### config.mk
export PLATFORM = ihp-sg13g2
export DESIGN_NAME = fp32_divider
export DESIGN_NICKNAME = d
export VERILOG_FILES = /design/src/rtl/fp32_divider.sv
export SDC_FILE = /design/constraint.sdc
export NUM_CORES = 1
export LEC_CHECK = 0
export BUFFER_PORTS_ARGS = -buffer_cell sg13g2_buf_2
export CORE_MARGIN = 20
export CORE_UTILIZATION = 36
export CTS_CLUSTER_SIZE = 7
export DETAILED_ROUTE_END_ITERATION = 7
export MAX_ROUTING_LAYER = Metal4
export SLEW_MARGIN = 20
export SYNTH_ARGS = -nofsm -noshare
export SYNTH_HDL_FRONTEND = slang
export SYNTH_SLANG_ARGS = --single-unit
### constraint.sdc
create_clock -name clk -period 2.7 [get_ports clk]
set_input_delay 0.27 -clock clk [delete_from_list [all_inputs] [get_ports clk]]
set_output_delay 0.27 -clock clk [all_outputs]
set_load 0.05 [all_outputs]
### src/rtl/fp32_divider.sv
// FP32 divider: radix-2 restoring mantissa division, one quotient bit per clock.
// Valid/ready on both sides, a single operation in flight, result held until taken.
module fp32_divider #(
  parameter int ROUND_MODE = 0,
  parameter int FTZ        = 1
) (
  input  logic        clk,
  input  logic        rst,
  input  logic        in_valid,
  output logic        in_ready,
  input  logic [31:0] input_a,
  input  logic [31:0] input_b,
  output logic        out_valid,
  input  logic        out_ready,
  output logic [31:0] output_z,
  output logic [3:0]  out_flags
);

  localparam logic [2:0] S_IDLE   = 3'd0;
  localparam logic [2:0] S_UNPACK = 3'd1;
  localparam logic [2:0] S_DIVIDE = 3'd2;
  localparam logic [2:0] S_NORM   = 3'd3;
  localparam logic [2:0] S_ROUND  = 3'd4;
  localparam logic [2:0] S_DONE   = 3'd5;

  logic [2:0]        state_q, state_d;
  logic [31:0]       a_q, a_d;
  logic [31:0]       b_q, b_d;
  logic              sign_q, sign_d;
  logic signed [9:0] exp_q, exp_d;
  logic [24:0]       rem_q, rem_d;
  logic [23:0]       div_q, div_d;
  logic [25:0]       quo_q, quo_d;
  logic [4:0]        cnt_q, cnt_d;
  logic [22:0]       frac_q, frac_d;
  logic              guard_q, guard_d;
  logic              sticky_q, sticky_d;
  logic [31:0]       z_q, z_d;
  logic [3:0]        flags_q, flags_d;

  logic [7:0]  ea, eb;
  logic [22:0] fa, fb;
  logic        a_nan, b_nan, a_inf, b_inf, a_zero, b_zero;
  logic        ftz_on;

  assign ea = a_q[30:23];
  assign eb = b_q[30:23];
  assign fa = a_q[22:0];
  assign fb = b_q[22:0];
  assign ftz_on = (FTZ != 0);

  assign a_nan  = (ea == 8'hFF) && (fa != 23'd0);
  assign b_nan  = (eb == 8'hFF) && (fb != 23'd0);
  assign a_inf  = (ea == 8'hFF) && (fa == 23'd0);
  assign b_inf  = (eb == 8'hFF) && (fb == 23'd0);
  assign a_zero = (ea == 8'h00) && (ftz_on || fa == 23'd0);
  assign b_zero = (eb == 8'h00) && (ftz_on || fb == 23'd0);

  logic              ge;
  logic [24:0]       diff;
  logic [24:0]       rem_sel;
  logic              inc;
  logic              carry;
  logic [22:0]       frac_r;
  logic signed [9:0] exp_r;

  always_comb begin
    state_d  = state_q;
    a_d      = a_q;
    b_d      = b_q;
    sign_d   = sign_q;
    exp_d    = exp_q;
    rem_d    = rem_q;
    div_d    = div_q;
    quo_d    = quo_q;
    cnt_d    = cnt_q;
    frac_d   = frac_q;
    guard_d  = guard_q;
    sticky_d = sticky_q;
    z_d      = z_q;
    flags_d  = flags_q;

    ge      = rem_q >= {1'b0, div_q};
    diff    = rem_q - {1'b0, div_q};
    rem_sel = ge ? diff : rem_q;

    inc = (ROUND_MODE == 0) && guard_q && (sticky_q || frac_q[0]);
    {carry, frac_r} = {1'b0, frac_q} + {23'd0, inc};
    exp_r = exp_q + (carry ? 10'sd1 : 10'sd0);

    case (state_q)
      S_IDLE: begin
        if (in_valid) begin
          a_d     = input_a;
          b_d     = input_b;
          state_d = S_UNPACK;
        end
      end
      S_UNPACK: begin
        sign_d = a_q[31] ^ b_q[31];
        exp_d  = $signed({2'b00, ea}) - $signed({2'b00, eb}) + 10'sd127;
        if (a_nan || b_nan || (a_zero && b_zero) || (a_inf && b_inf)) begin
          z_d     = 32'h7FC0_0000;
          flags_d = 4'b1000;
          state_d = S_DONE;
        end else if (a_inf) begin
          z_d     = {sign_d, 8'hFF, 23'd0};
          flags_d = 4'b0000;
          state_d = S_DONE;
        end else if (b_zero) begin
          z_d     = {sign_d, 8'hFF, 23'd0};
          flags_d = 4'b0100;
          state_d = S_DONE;
        end else if (a_zero || b_inf) begin
          z_d     = {sign_d, 31'd0};
          flags_d = 4'b0000;
          state_d = S_DONE;
        end else begin
          rem_d   = {2'b01, fa};
          div_d   = {1'b1, fb};
          quo_d   = 26'd0;
          cnt_d   = 5'd0;
          state_d = S_DIVIDE;
        end
      end
      S_DIVIDE: begin
        rem_d = rem_sel << 1;
        quo_d = {quo_q[24:0], ge};
        cnt_d = cnt_q + 5'd1;
        if (cnt_q == 5'd25) state_d = S_NORM;
      end
      S_NORM: begin
        // q[24] is the hidden bit whenever the integer bit came out zero
        if (quo_q[25]) begin
          frac_d   = quo_q[24:2];
          guard_d  = quo_q[1];
          sticky_d = quo_q[0] || (rem_q != 25'd0);
        end else begin
          exp_d    = exp_q - 10'sd1;
          frac_d   = quo_q[23:1];
          guard_d  = quo_q[0];
          sticky_d = (rem_q != 25'd0);
        end
        state_d = S_ROUND;
      end
      S_ROUND: begin
        if (exp_r >= 10'sd255) begin
          if (ROUND_MODE == 0) z_d = {sign_q, 8'hFF, 23'd0};
          else z_d = {sign_q, 8'hFE, 23'h7F_FFFF};
          flags_d = 4'b0010;
        end else if (exp_r <= 10'sd0) begin
          z_d     = {sign_q, 31'd0};
          flags_d = 4'b0001;
        end else begin
          z_d     = {sign_q, exp_r[7:0], frac_r};
          flags_d = 4'b0000;
        end
        state_d = S_DONE;
      end
      S_DONE: begin
        if (out_ready) state_d = S_IDLE;
      end
      default: state_d = S_IDLE;
    endcase
  end

  always_ff @(posedge clk or negedge rst) begin
    if (!rst) begin
      state_q  <= S_IDLE;
      a_q      <= '0;
      b_q      <= '0;
      sign_q   <= 1'b0;
      exp_q    <= '0;
      rem_q    <= '0;
      div_q    <= '0;
      quo_q    <= '0;
      cnt_q    <= '0;
      frac_q   <= '0;
      guard_q  <= 1'b0;
      sticky_q <= 1'b0;
      z_q      <= '0;
      flags_q  <= '0;
    end else begin
      state_q  <= state_d;
      a_q      <= a_d;
      b_q      <= b_d;
      sign_q   <= sign_d;
      exp_q    <= exp_d;
      rem_q    <= rem_d;
      div_q    <= div_d;
      quo_q    <= quo_d;
      cnt_q    <= cnt_d;
      frac_q   <= frac_d;
      guard_q  <= guard_d;
      sticky_q <= sticky_d;
      z_q      <= z_d;
      flags_q  <= flags_d;
    end
  end

  assign in_ready  = (state_q == S_IDLE);
  assign out_valid = (state_q == S_DONE);
  assign output_z  = z_q;
  assign out_flags = flags_q;

endmodule
==> run_results.csv, run 1 <==
group,metric,value,unit
setup_path,crit_chain,"nor2b_2 > a221oi_1 > and4_1 > o21ai_1 > a21oi_2 > nor4_1 > nor3_2 > nor3_1 > buf_1 > nor4_1 > xnor2_1 > o21ai_1",
setup_path,critPathLaunchType,"register",
detailed_routing,drc,0,
cells_and_area,syn_to_final_growth,11.1,%
cts,cts_resized,0,
synth,synthCells,1331,
sta,setup_viol,0,
min_path,hold_end,"a_q[4]",
setup_path,r2r-start,"div_q[1]",
sta,drv_fanout,0,
cells_and_area,drive_above_1_share,0.122,
placed_design,hpwl,33.0,mm
placed_design,portBuffers,105,
cts,clk_latency,0.30,ns
floorplanning,fp.dieW,290,um
synth,yosysSeqAreaShare,0.478,
min_path,worstHoldPathType,"input pin to register",
setup_path,regToRegEndpoint,"rem_q[10]",
setup_path,cp_max_fo,8,
sta,period_minus_slack,2.45,ns
cts,numCtsBuffers,41,
cts,cts_tree,"built",
cts,clk_pin_slew,0.02,ns
cts,cts_root_buffer,"buf_8",
detailed_routing,viasPerCell,6.53,
detailed_routing,drt_first_pass_iters,5,
setup_path,path_class,"register to register",
cts,post-cts-setup-buffers,0,
cells_and_area,design_area,24900,um2
setup_path,worst_path_max_delay_cell,"buf_1",
setup_path,arrival,2.61,ns
pwr,ir_drop,15.9,mV
run,cap_violations,0,
placed_design,pre_cts_ws,0.349,ns
floorplanning,ios,106,
synth,yosys_warnings,1,
cells_and_area,antenna_cells,0,
floorplanning,rows,65,
setup_path,reg2reg_slack,0.25,ns
floorplanning,start_util,0.367,
global_route,grt_first_pass_wirelength,66.5,mm
status,status,"complete, no violations",
detailed_routing,wl,42.3,mm
floorplanning,dieArea,83900,um2
sta,grt_setup_unrepaired,"false",
floorplanning,nWellTaps,0,
setup_path,path_buf_inv,1,
sta,worst_pin_slew,0.362,ns
synth,syn_area,22400,um2
synth,yosysUniqueCellTypes,39,
cts,cts_hold_buffers,0,
cts,clock_path_buffers,3,
detailed_routing,route.detailed.wl_per_inst,28.7,um
detailed_routing,vias,9625,
detailed_routing,first_iter_violations,426,
placed_design,dpl_cell_area,23200,um2
setup_path,end_kind,"register",
setup_path,cpPeakStageDelay,0.32,ns
sta,fin_worst_skew,0.0144,ns
pwr,power-per-cell-area,603,nW/um2
detailed_routing,ant_nets,0,
floorplanning,fp.coreArea,61200,um2
cells_and_area,nNetsFinal,1543,
global_route,grt_max_degree,9,
synth,avgSynthCellArea,16.9,um2
sta,finalWorstSetupSlack,0.251,ns
sta,period_share,0.907,
sta,report.final.hold_viol_count,0,
synth,syn_nets,1399,
setup_path,cp_top_family,"simple AND/OR/NAND/NOR gates",
global_route,grt_overflow_total,0,
cts,cts-htree-levels,3,
min_path,hp-start,"input_a[4]",
global_route,antenna_found_initial,0,
sta,slew_headroom,0.856,
placed_design,gp_congestion,0.645,
global_route,grt_pass1_vias,10046,
setup_path,r2r_cells,12,
global_route,grt_usage,0.0904,
pwr,leakage,2.43,uW
min_path,min_path_cells,2,
setup_path,cp.required,2.86,ns
floorplanning,die_h,290,um
sta,slew_violations,0,
sta,tns,0,ns
sta,clock.fmax,0.408,GHz
synth,ys_seq_elements,219,
cts,numClockSinks,219,
## synth_stat cells
cell type,count,area share
dfrbpq_1,219,0.48
o21ai_1,149,0.060
mux2_1,135,0.11
nand2_1,125,0.040
buf_1,82,0.027
inv_1,72,0.017
nand3_1,61,0.025
xnor2_1,56,0.036
a21oi_1,50,0.020
nor2_1,46,0.015
nor4_1,38,0.018
nand2b_1,37,0.015
nor2b_1,26,0.011
nor3_1,25,0.010
xor2_1,24,0.016
buf_2,22,0.0089
nand4_1,21,0.010
and2_1,17,0.0069
a22oi_1,16,0.0077
a21o_1,15,0.0085
and3_1,13,0.0074
a221oi_1,12,0.0078
nor3_2,11,0.0080
and4_1,9,0.0058
or2_1,8,0.0032
or3_1,7,0.0040
buf_4,6,0.0039
and4_2,4,0.0029
buf_8,4,0.0042
or4_1,4,0.0026
a21oi_2,3,0.0019
nand3b_1,3,0.0017
nor2_2,3,0.0015
nor2b_2,2,0.0011
nor4_2,2,0.0019
and2_2,1,0.00049
dlygate4sd2_1,1,0.00065
mux2_2,1,0.00089
nand2_2,1,0.00049
## power breakdown
| part | switching (uW) | internal, uW |
|---|---|---|
| Sequential | 884 | 6010 |
| Clock | 990 | 2020 |
| Combinational | 2810 | 2320 |
## layer usage
metal / GRT usage / vias up / routed length [um]
Metal5: - / - / 0
Metal4: 0.000254 / 0 / 1070
Metal3: 0.118 / 192 / 21000
Metal2: 0.146 / 4376 / 20200
Metal1: - / 5057 / -
## worst max path at each step
stage	slack [ns]	endpoint	from	cells past startpoint
2_1_floorplan	0.64	output_z[25]	guard_q	12
3_3_place_gp	0.44	output_z[6]	guard_q	10
3_5_place_dp	0.35	rem_q[10]	rem_q[14]	12
4_1_cts	0.32	rem_q[10]	div_q[1]	12
5_1_grt	0.004	rem_q[10]	div_q[1]	12
6_report	0.25	rem_q[10]	div_q[1]	12
## layout by cell type (no fill, tap or decap), types with 46 or more instances in the layout
cell type    n
o21ai_1    149
mux2_1     135
nand3_1     61
a21oi_1     50
inv_1       72
nor2_1      46
dfrbpq_1   219
xnor2_1     56
buf_1      106
buf_2      109
nand2_1    125
## area by class of cell
type	count	area (um2)
fillers	3676	36300
flip-flops and latches	219	10700
multi-input cells	925	10300
repair buffers	216	1770
clock buffers	42	1710
inverters	72	392
## flip-flops by register name, indices dropped and copies added, names as in the netlist
| name | cells |
|---|---|
| sticky_q | 1 |
| b_q | 32 |
| a_q | 32 |
| exp_q | 10 |
| guard_q | 1 |
| out_flags | 4 |
| state_q | 3 |
| cnt_q | 5 |
| quo_q | 26 |
| frac_q | 23 |
| rem_q | 25 |
| sign_q | 1 |
| div_q | 24 |
| output_z | 32 |
## logic make-up after synthesis
logic type,synth area share
flip-flops,0.478
buffers and inverters,0.0616
multiplexers,0.110
XOR/XNOR,0.0517
AO/OA/AOI/OAI,0.106
AND/OR/NAND/NOR,0.192
## per-stage QoR
| stage | instances | hold slack (ns) | total power, uW | utilization |
|---|---|---|---|---|
| finish | 1474 | 0.167 | 15000 | 0.407 |
| global route | 1474 | 0.129 | 15900 | 0.407 |
| CTS | 1474 | 0.137 | 15100 | 0.407 |
| detailed placement | 1432 | 0.275 | 12000 | 0.379 |
| global placement | 1432 | 0.272 | 11900 | 0.379 |
| floorplan | 1331 | 0.263 | 10900 | - |
Power figures use the tool's default switching activity.
==> run 2, diff against run 1 <==
--- a/config.mk
+++ b/config.mk
@@ -5,11 +5,11 @@
 export SDC_FILE = /design/constraint.sdc
 export NUM_CORES = 1
 export LEC_CHECK = 0
-export BUFFER_PORTS_ARGS = -buffer_cell sg13g2_buf_2
 export CORE_MARGIN = 20
 export CORE_UTILIZATION = 36
 export CTS_CLUSTER_SIZE = 7
 export DETAILED_ROUTE_END_ITERATION = 7
+export DONT_BUFFER_PORTS = 1
 export MAX_ROUTING_LAYER = Metal4
 export SLEW_MARGIN = 20
 export SYNTH_ARGS = -nofsm -noshare
==> run 2 against run 1 <==
  * Power decreased by 1.0%
  * Clock power barely moved
  * Sequential power is 2.9% higher
  * First-iteration DRC count is 9.4% lower
  * Design area decreased by 4.8%
  * Critical path type unchanged
  * Critical endpoint is now rem_q[15]
  * Largest cell class unchanged
  * Highest routed layer unchanged
==> run_results.csv, run 2 (synthesis gave the netlist of run 1 again) <==
group,metric,value,unit
floorplanning,dieArea,83900,um2
cells_and_area,final_common_cell,"dfrbpq_1",
setup_path,path_class,"register to register",
global_route,grt_max_degree,220,
setup_path,cp-startpoint,"rem_q[2]",
detailed_routing,route.detailed.wl_per_inst,30.5,um
global_route,gr-usage-metal2,0.143,
cts,clk_latency,0.30,ns
cells_and_area,antenna_cells,0,
global_route,grt_usage,0.0883,
sta,slew_violations,0,
placed_design,pre_cts_ws,0.386,ns
min_path,min_path_cells,1,
pwr,leakage,2.48,uW
placed_design,hpwl,30.7,mm
floorplanning,ios,106,
setup_path,arrival,2.50,ns
cells_and_area,nNetsFinal,1402,
detailed_routing,first_iter_violations,386,
cts,post-cts-setup-buffers,0,
cts,clock_path_buffers,3,
sta,tns,0,ns
floorplanning,fp.dieW,290,um
detailed_routing,viasPerCell,6.77,
setup_path,cpMostUsedCell,"nor3_1",
floorplanning,die_h,290,um
pwr,power-per-cell-area,627,nW/um2
global_route,grt_overflow_total,0,
detailed_routing,ant_nets,0,
global_route,use_metal4,0.00102,
min_path,hp-start,"input_b[27]",
placed_design,gp_congestion,0.650,
floorplanning,start_util,0.367,
cts,cts_resized,0,
global_route,antenna_found_initial,0,
setup_path,crit_chain,"nor2_1 > a22oi_1 > and4_1 > o21ai_1 > a21oi_2 > nor4_1 > nor3_2 > nor3_1 > buf_1 > or4_1 > nand4_1 > nor3_1",
sta,period_minus_slack,2.35,ns
placed_design,portBuffers,0,
sta,clock.fmax,0.426,GHz
cts,cts-htree-levels,3,
sta,finalWorstSetupSlack,0.354,ns
floorplanning,fp.coreArea,61200,um2
detailed_routing,drc,0,
cells_and_area,most-common-layout-cells,"219 x dfrbpq_1, 149 x o21ai_1, 135 x mux2_1, 125 x nand2_1, 72 x inv_1",
detailed_routing,vias,9026,
sta,drv_fanout,0,
floorplanning,rows,65,
cells_and_area,finalNonFillerCells,1333,
setup_path,r2r-start,"rem_q[2]",
setup_path,end_kind,"register",
global_route,grtUsagemetal3,0.114,
detailed_routing,drt_first_pass_iters,4,
setup_path,cp_max_fo,8,
sta,worst_pin_slew,0.456,ns
sta,period_share,0.869,
min_path,worstHoldPathType,"input pin to register",
pwr,p_total,14900,uW
placed_design,dp_cells,1291,
detailed_routing,wl,40.7,mm
sta,setup_viol,0,
sta,grt_setup_unrepaired,"false",
cts,cts_hold_buffers,0,
cts,clk_pin_slew,0.03,ns
placed_design,dpl_cell_area,22000,um2
floorplanning,nWellTaps,0,
setup_path,critPathLaunchType,"register",
pwr,ir_drop,8.97,mV
cells_and_area,syn_to_final_growth,5.75,%
sta,fin_worst_skew,0.0121,ns
cells_and_area,drive_above_1_share,0.0570,
setup_path,cp.required,2.86,ns
global_route,grt_first_pass_wirelength,64.3,mm
cts,cts_tree,"built",
cts,cts_root_buffer,"buf_8",
sta,slew_headroom,0.818,
setup_path,cpPeakStageDelay,0.27,ns
cells_and_area,design_area,23700,um2
sta,report.final.hold_viol_count,0,
cts,numCtsBuffers,41,
cts,numClockSinks,219,
run,cap_violations,0,
status,status,"complete, no violations",
setup_path,r2r_cells,12,
setup_path,worst_path_max_delay_cell,"buf_1",
global_route,grt_pass1_vias,9424,
global_route,grt-busiest-layer,"Metal2",
[run 2: through the flow]
stage | hold WS, ns | utilization
floorplan | 0.263 | -
global placement | 0.275 | 0.360
detailed placement | 0.280 | 0.360
CTS | 0.0578 | 0.388
global route | 0.0443 | 0.388
finish | 0.0955 | 0.388
[run 2: path summary, 6_finish.rpt]
kind | to | slack, ns
setup / recovery | rem_q[15] | 0.35
hold / removal | b_q[27] | 0.1
setup reg to reg | rem_q[15] | 0.35
hold reg to reg | quo_q[10] | 0.28
max in group asynchronous | output_z[7] | 2.37
min in group asynchronous | b_q[23] | 0.11
[run 2: per-layer routing]
layer / wire length (um) / vias up
Metal1: - / 4781
Metal2: 19800 / 4081
Metal3: 19900 / 164
Metal4: 938 / 0
Metal5: 0 / -
[run 2: final cells by class]
type                       instances  area [um2]
clock buffer                      42        1710
fill                            3734       37500
inverter                          72         392
multi-input combinational        925       10300
sequential                       219       10700
timing repair buffer              75         572
[run 2: worst max-delay path, delay by kind of cell (launching register included)]
family / cells / cell delay, ns
AO/OA/AOI/OAI: 3 / 0.43
flip-flops: 1 / 0.23
buffers and inverters: 1 / 0.27
AND/OR/NAND/NOR: 8 / 1.27
[run 2: report_power, final]
part           switching, uW  internal [uW]
clock                    992           2010
combinational           2540           2230
sequential              1090           6010
==> run 3, diff against run 2 <==
--- a/config.mk
+++ b/config.mk
@@ -5,6 +5,7 @@
 export SDC_FILE = /design/constraint.sdc
 export NUM_CORES = 1
 export LEC_CHECK = 0
+export ABC_AREA = 1
 export CORE_MARGIN = 20
 export CORE_UTILIZATION = 36
 export CTS_CLUSTER_SIZE = 7
==> run 3 against run 2 <==
  * The flow now finishes with violations (setup timing)
  * Worst setup slack got worse by 0.53 ns
  * Die area is 5.1% lower
  * Synthesized cell count up 6.2%
  * Critical path depth is 23 higher
  * Sequential power fell by 6.3%
  * Hold slack worse by 0.0013 ns
  * Via count grew 4.2%
  * Fmax down 18%
  * Combinational power fell by 3%
  * First-iteration DRC count up 7.0%
  * Power fell by 3.7%
==> run_results.csv, run 3 <==
group,metric,value,unit
synth,syn_area,21100,um2
sta,period_minus_slack,2.87,ns
setup_path,path_class,"register to register",
cts,numClockSinks,219,
detailed_routing,drt_first_pass_iters,5,
global_route,grt_overflow_total,0,
cells_and_area,nNetsFinal,1641,
synth,yosysUniqueCellTypes,34,
setup_path,critPathLaunchType,"register",
placed_design,portBuffers,0,
global_route,grt_first_pass_wirelength,61.9,mm
placed_design,gp_congestion,0.673,
synth,yosysSeqAreaShare,0.508,
detailed_routing,route.detailed.wl_per_inst,25.1,um
sta,slew_violations,0,
global_route,grt_usage,0.0891,
pwr,p_total,14300,uW
sta,clock.fmax,0.348,GHz
synth,synth.mux.area_fraction,0.0250,
cells_and_area,final_core_util,0.415,
sta,fin_worst_skew,0.00847,ns
sta,slew_headroom,0.850,
floorplanning,dieArea,79700,um2
cts,numCtsBuffers,41,
detailed_routing,viasPerCell,5.97,
detailed_routing,first_iter_violations,413,
cts,cts_hold_buffers,0,
sta,setup_viol,33,
min_path,worstHoldPathType,"input pin to register",
cells_and_area,syn_to_final_growth,13.1,%
status,violations,"setup timing",
sta,grt_setup_unrepaired,"true",
setup_path,end_kind,"register",
status,status,"complete, but fails checks",
global_route,antenna_found_initial,0,
synth,ys.flop_type,"dfrbpq_1",
floorplanning,ios,106,
synth,synth_compound_area_frac,0.136,
synth,synthCells,1413,
detailed_routing,wl_metal4,461,um
synth,synth-xor-area-share,0.0515,
floorplanning,start_util,0.367,
synth,yosys.area.top_type,"dfrbpq_1",
sta,finalWorstSetupSlack,-0.172,ns
cts,cts-htree-levels,3,
sta,report.final.hold_viol_count,0,
placed_design,hpwl,29.4,mm
sta,drv_fanout,0,
run,cap_violations,0,
floorplanning,die_h,282,um
cts,clk_latency,0.29,ns
setup_path,cpPeakStageDelay,0.19,ns
global_route,grt_pass1_vias,9593,
cells_and_area,fill_cells,3506,
sta,period_share,1.06,
floorplanning,fp.coreArea,57600,um2
synth,synth.most_common_cell,"dfrbpq_1",
detailed_routing,ant_nets,0,
synth,yosys_warnings,1,
synth,synthDominantCellAreaShare,0.508,
pwr,leakage,2.24,uW
pwr,ir_drop,8.28,mV
floorplanning,fp.dieW,282,um
synth,synth_comb_area_leader,"simple AND/OR/NAND/NOR gates",
synth,ys_seq_elements,219,
pwr,power-per-cell-area,599,nW/um2
detailed_routing,wl_metal2,19.9,mm
cells_and_area,most-common-layout-cells,"215 x dfrbpq_1, 207 x nand2_1, 190 x o21ai_1, 178 x inv_1, 161 x buf_1",
detailed_routing,wl,39.5,mm
setup_path,cp.required,2.87,ns
synth,synthTopCellsByCount,"219 x dfrbpq_1, 218 x nand2_1, 190 x o21ai_1",
sta,whs,0.0942,ns
setup_path,cp_max_fo,8,
cells_and_area,final_common_cell,"dfrbpq_1",
cts,clk_pin_slew,0.02,ns
cts,cts_root_buffer,"buf_8",
detailed_routing,vias,9406,
detailed_routing,dr_wl_metal3,19.1,mm
setup_path,worst_path_max_delay_cell,"dfrbpq_2",
floorplanning,nWellTaps,0,
synth,synth_area_leaders,"dfrbpq_1 51%, o21ai_1 8.2%, nand2_1 7.5%",
synth,avgSynthCellArea,15.0,um2
cts,cts_tree,"built",
cts,clock_path_buffers,3,
global_route,grt_max_degree,220,
cells_and_area,antenna_cells,0,
setup_path,arrival,3.05,ns
cells_and_area,drive_above_1_share,0.0838,
cells_and_area,finalNonFillerCells,1575,
placed_design,dp_cells,1464,
detailed_routing,drc,0,
sta,worst_pin_slew,0.375,ns
synth,syn_nets,1481,
synth,yosys.area_share.simple,0.206,
floorplanning,rows,63,
-- run 3: changes by cell type after synthesis, sizes merged, moves of 21 or more --
cell,before,now
nor4,40,17
buf,114,62
inv,72,183
o21ai,149,190
nand2,126,232
nor3,36,15
a21oi,53,105
mux2,136,29
nor2,49,146
-- run 3: path summary, 6_finish.rpt --
path	cells past startpoint	to	slack [ns]	start
setup / recovery	35	output_z[23]	-0.17	guard_q
hold / removal	2	a_q[4]	0.09	input_a[4]
setup reg to reg	35	output_z[23]	-0.17	guard_q
hold reg to reg	2	div_q[1]	0.29	div_q[1]
max in group asynchronous	0	output_z[14]	2.38	rst
min in group asynchronous	0	a_q[25]	0.12	rst
-- run 3: layout make-up --
cell class | count | area, um2 | area share
Multi-Input combinational cell | 947 | 8930 | 0.374
Clock buffer | 45 | 1730 | 0.0724
Inverter | 183 | 1020 | 0.0425
Timing Repair Buffer | 181 | 1480 | 0.0620
Sequential cell | 219 | 10700 | 0.449
-- run 3: repair_timing --
action                                 in CTS  in global routing
resized for setup                          10                 36
endpoints found under the hold margin       0                  0
pin swaps                                   9                 31
setup endpoints to repair                  26                 58
setup buffers                              56                 23
-- run 3: report_power, final --
group / internal, uW / total, uW / switching, uW
Clock: 2030 / 3020 / 994
Combinational: 1910 / 4650 / 2740
Sequential: 5910 / 6650 / 734
Total: 9850 / 14300 / 4470
-- run 3: routing by layer --
metal   vias up  share of wire  global-route usage
Metal1     5094              -                   -
Metal2     4210           0.50               0.146
Metal3      102           0.48               0.114
Metal4        0          0.012                   0
Metal5        -              0                   -
-- run 3: through the flow --
stage / setup slack [ns] / area, um2 / setup TNS (ns)
2_1_floorplan: 0.000408 / 21100 / 0
3_3_place_gp: -0.00234 / 21500 / -0.00983
3_5_place_dp: -0.0948 / 21500 / -1.41
4_1_cts: -0.0171 / 23700 / -0.0440
5_1_grt: -0.422 / 23900 / -12.83
6_report: -0.172 / 23900 / -4.44
-- run 3: logic make-up after synthesis --
kind of cell,count (synthesis)
simple gates,530
compound gates,313
buf+inv,247
flops,219
xor+xnor,75
mux,29
-- run 3: critical path, delay by kind of cell, from the launching register on --
kind / cells / cell delay [ns]
buffers and inverters: 4 / 0.27
and+or+nand+nor: 29 / 2.16
DFF: 1 / 0.19
AOI/OAI and AO/OA: 1 / 0.03
xor gates and xnor gates: 1 / 0.11
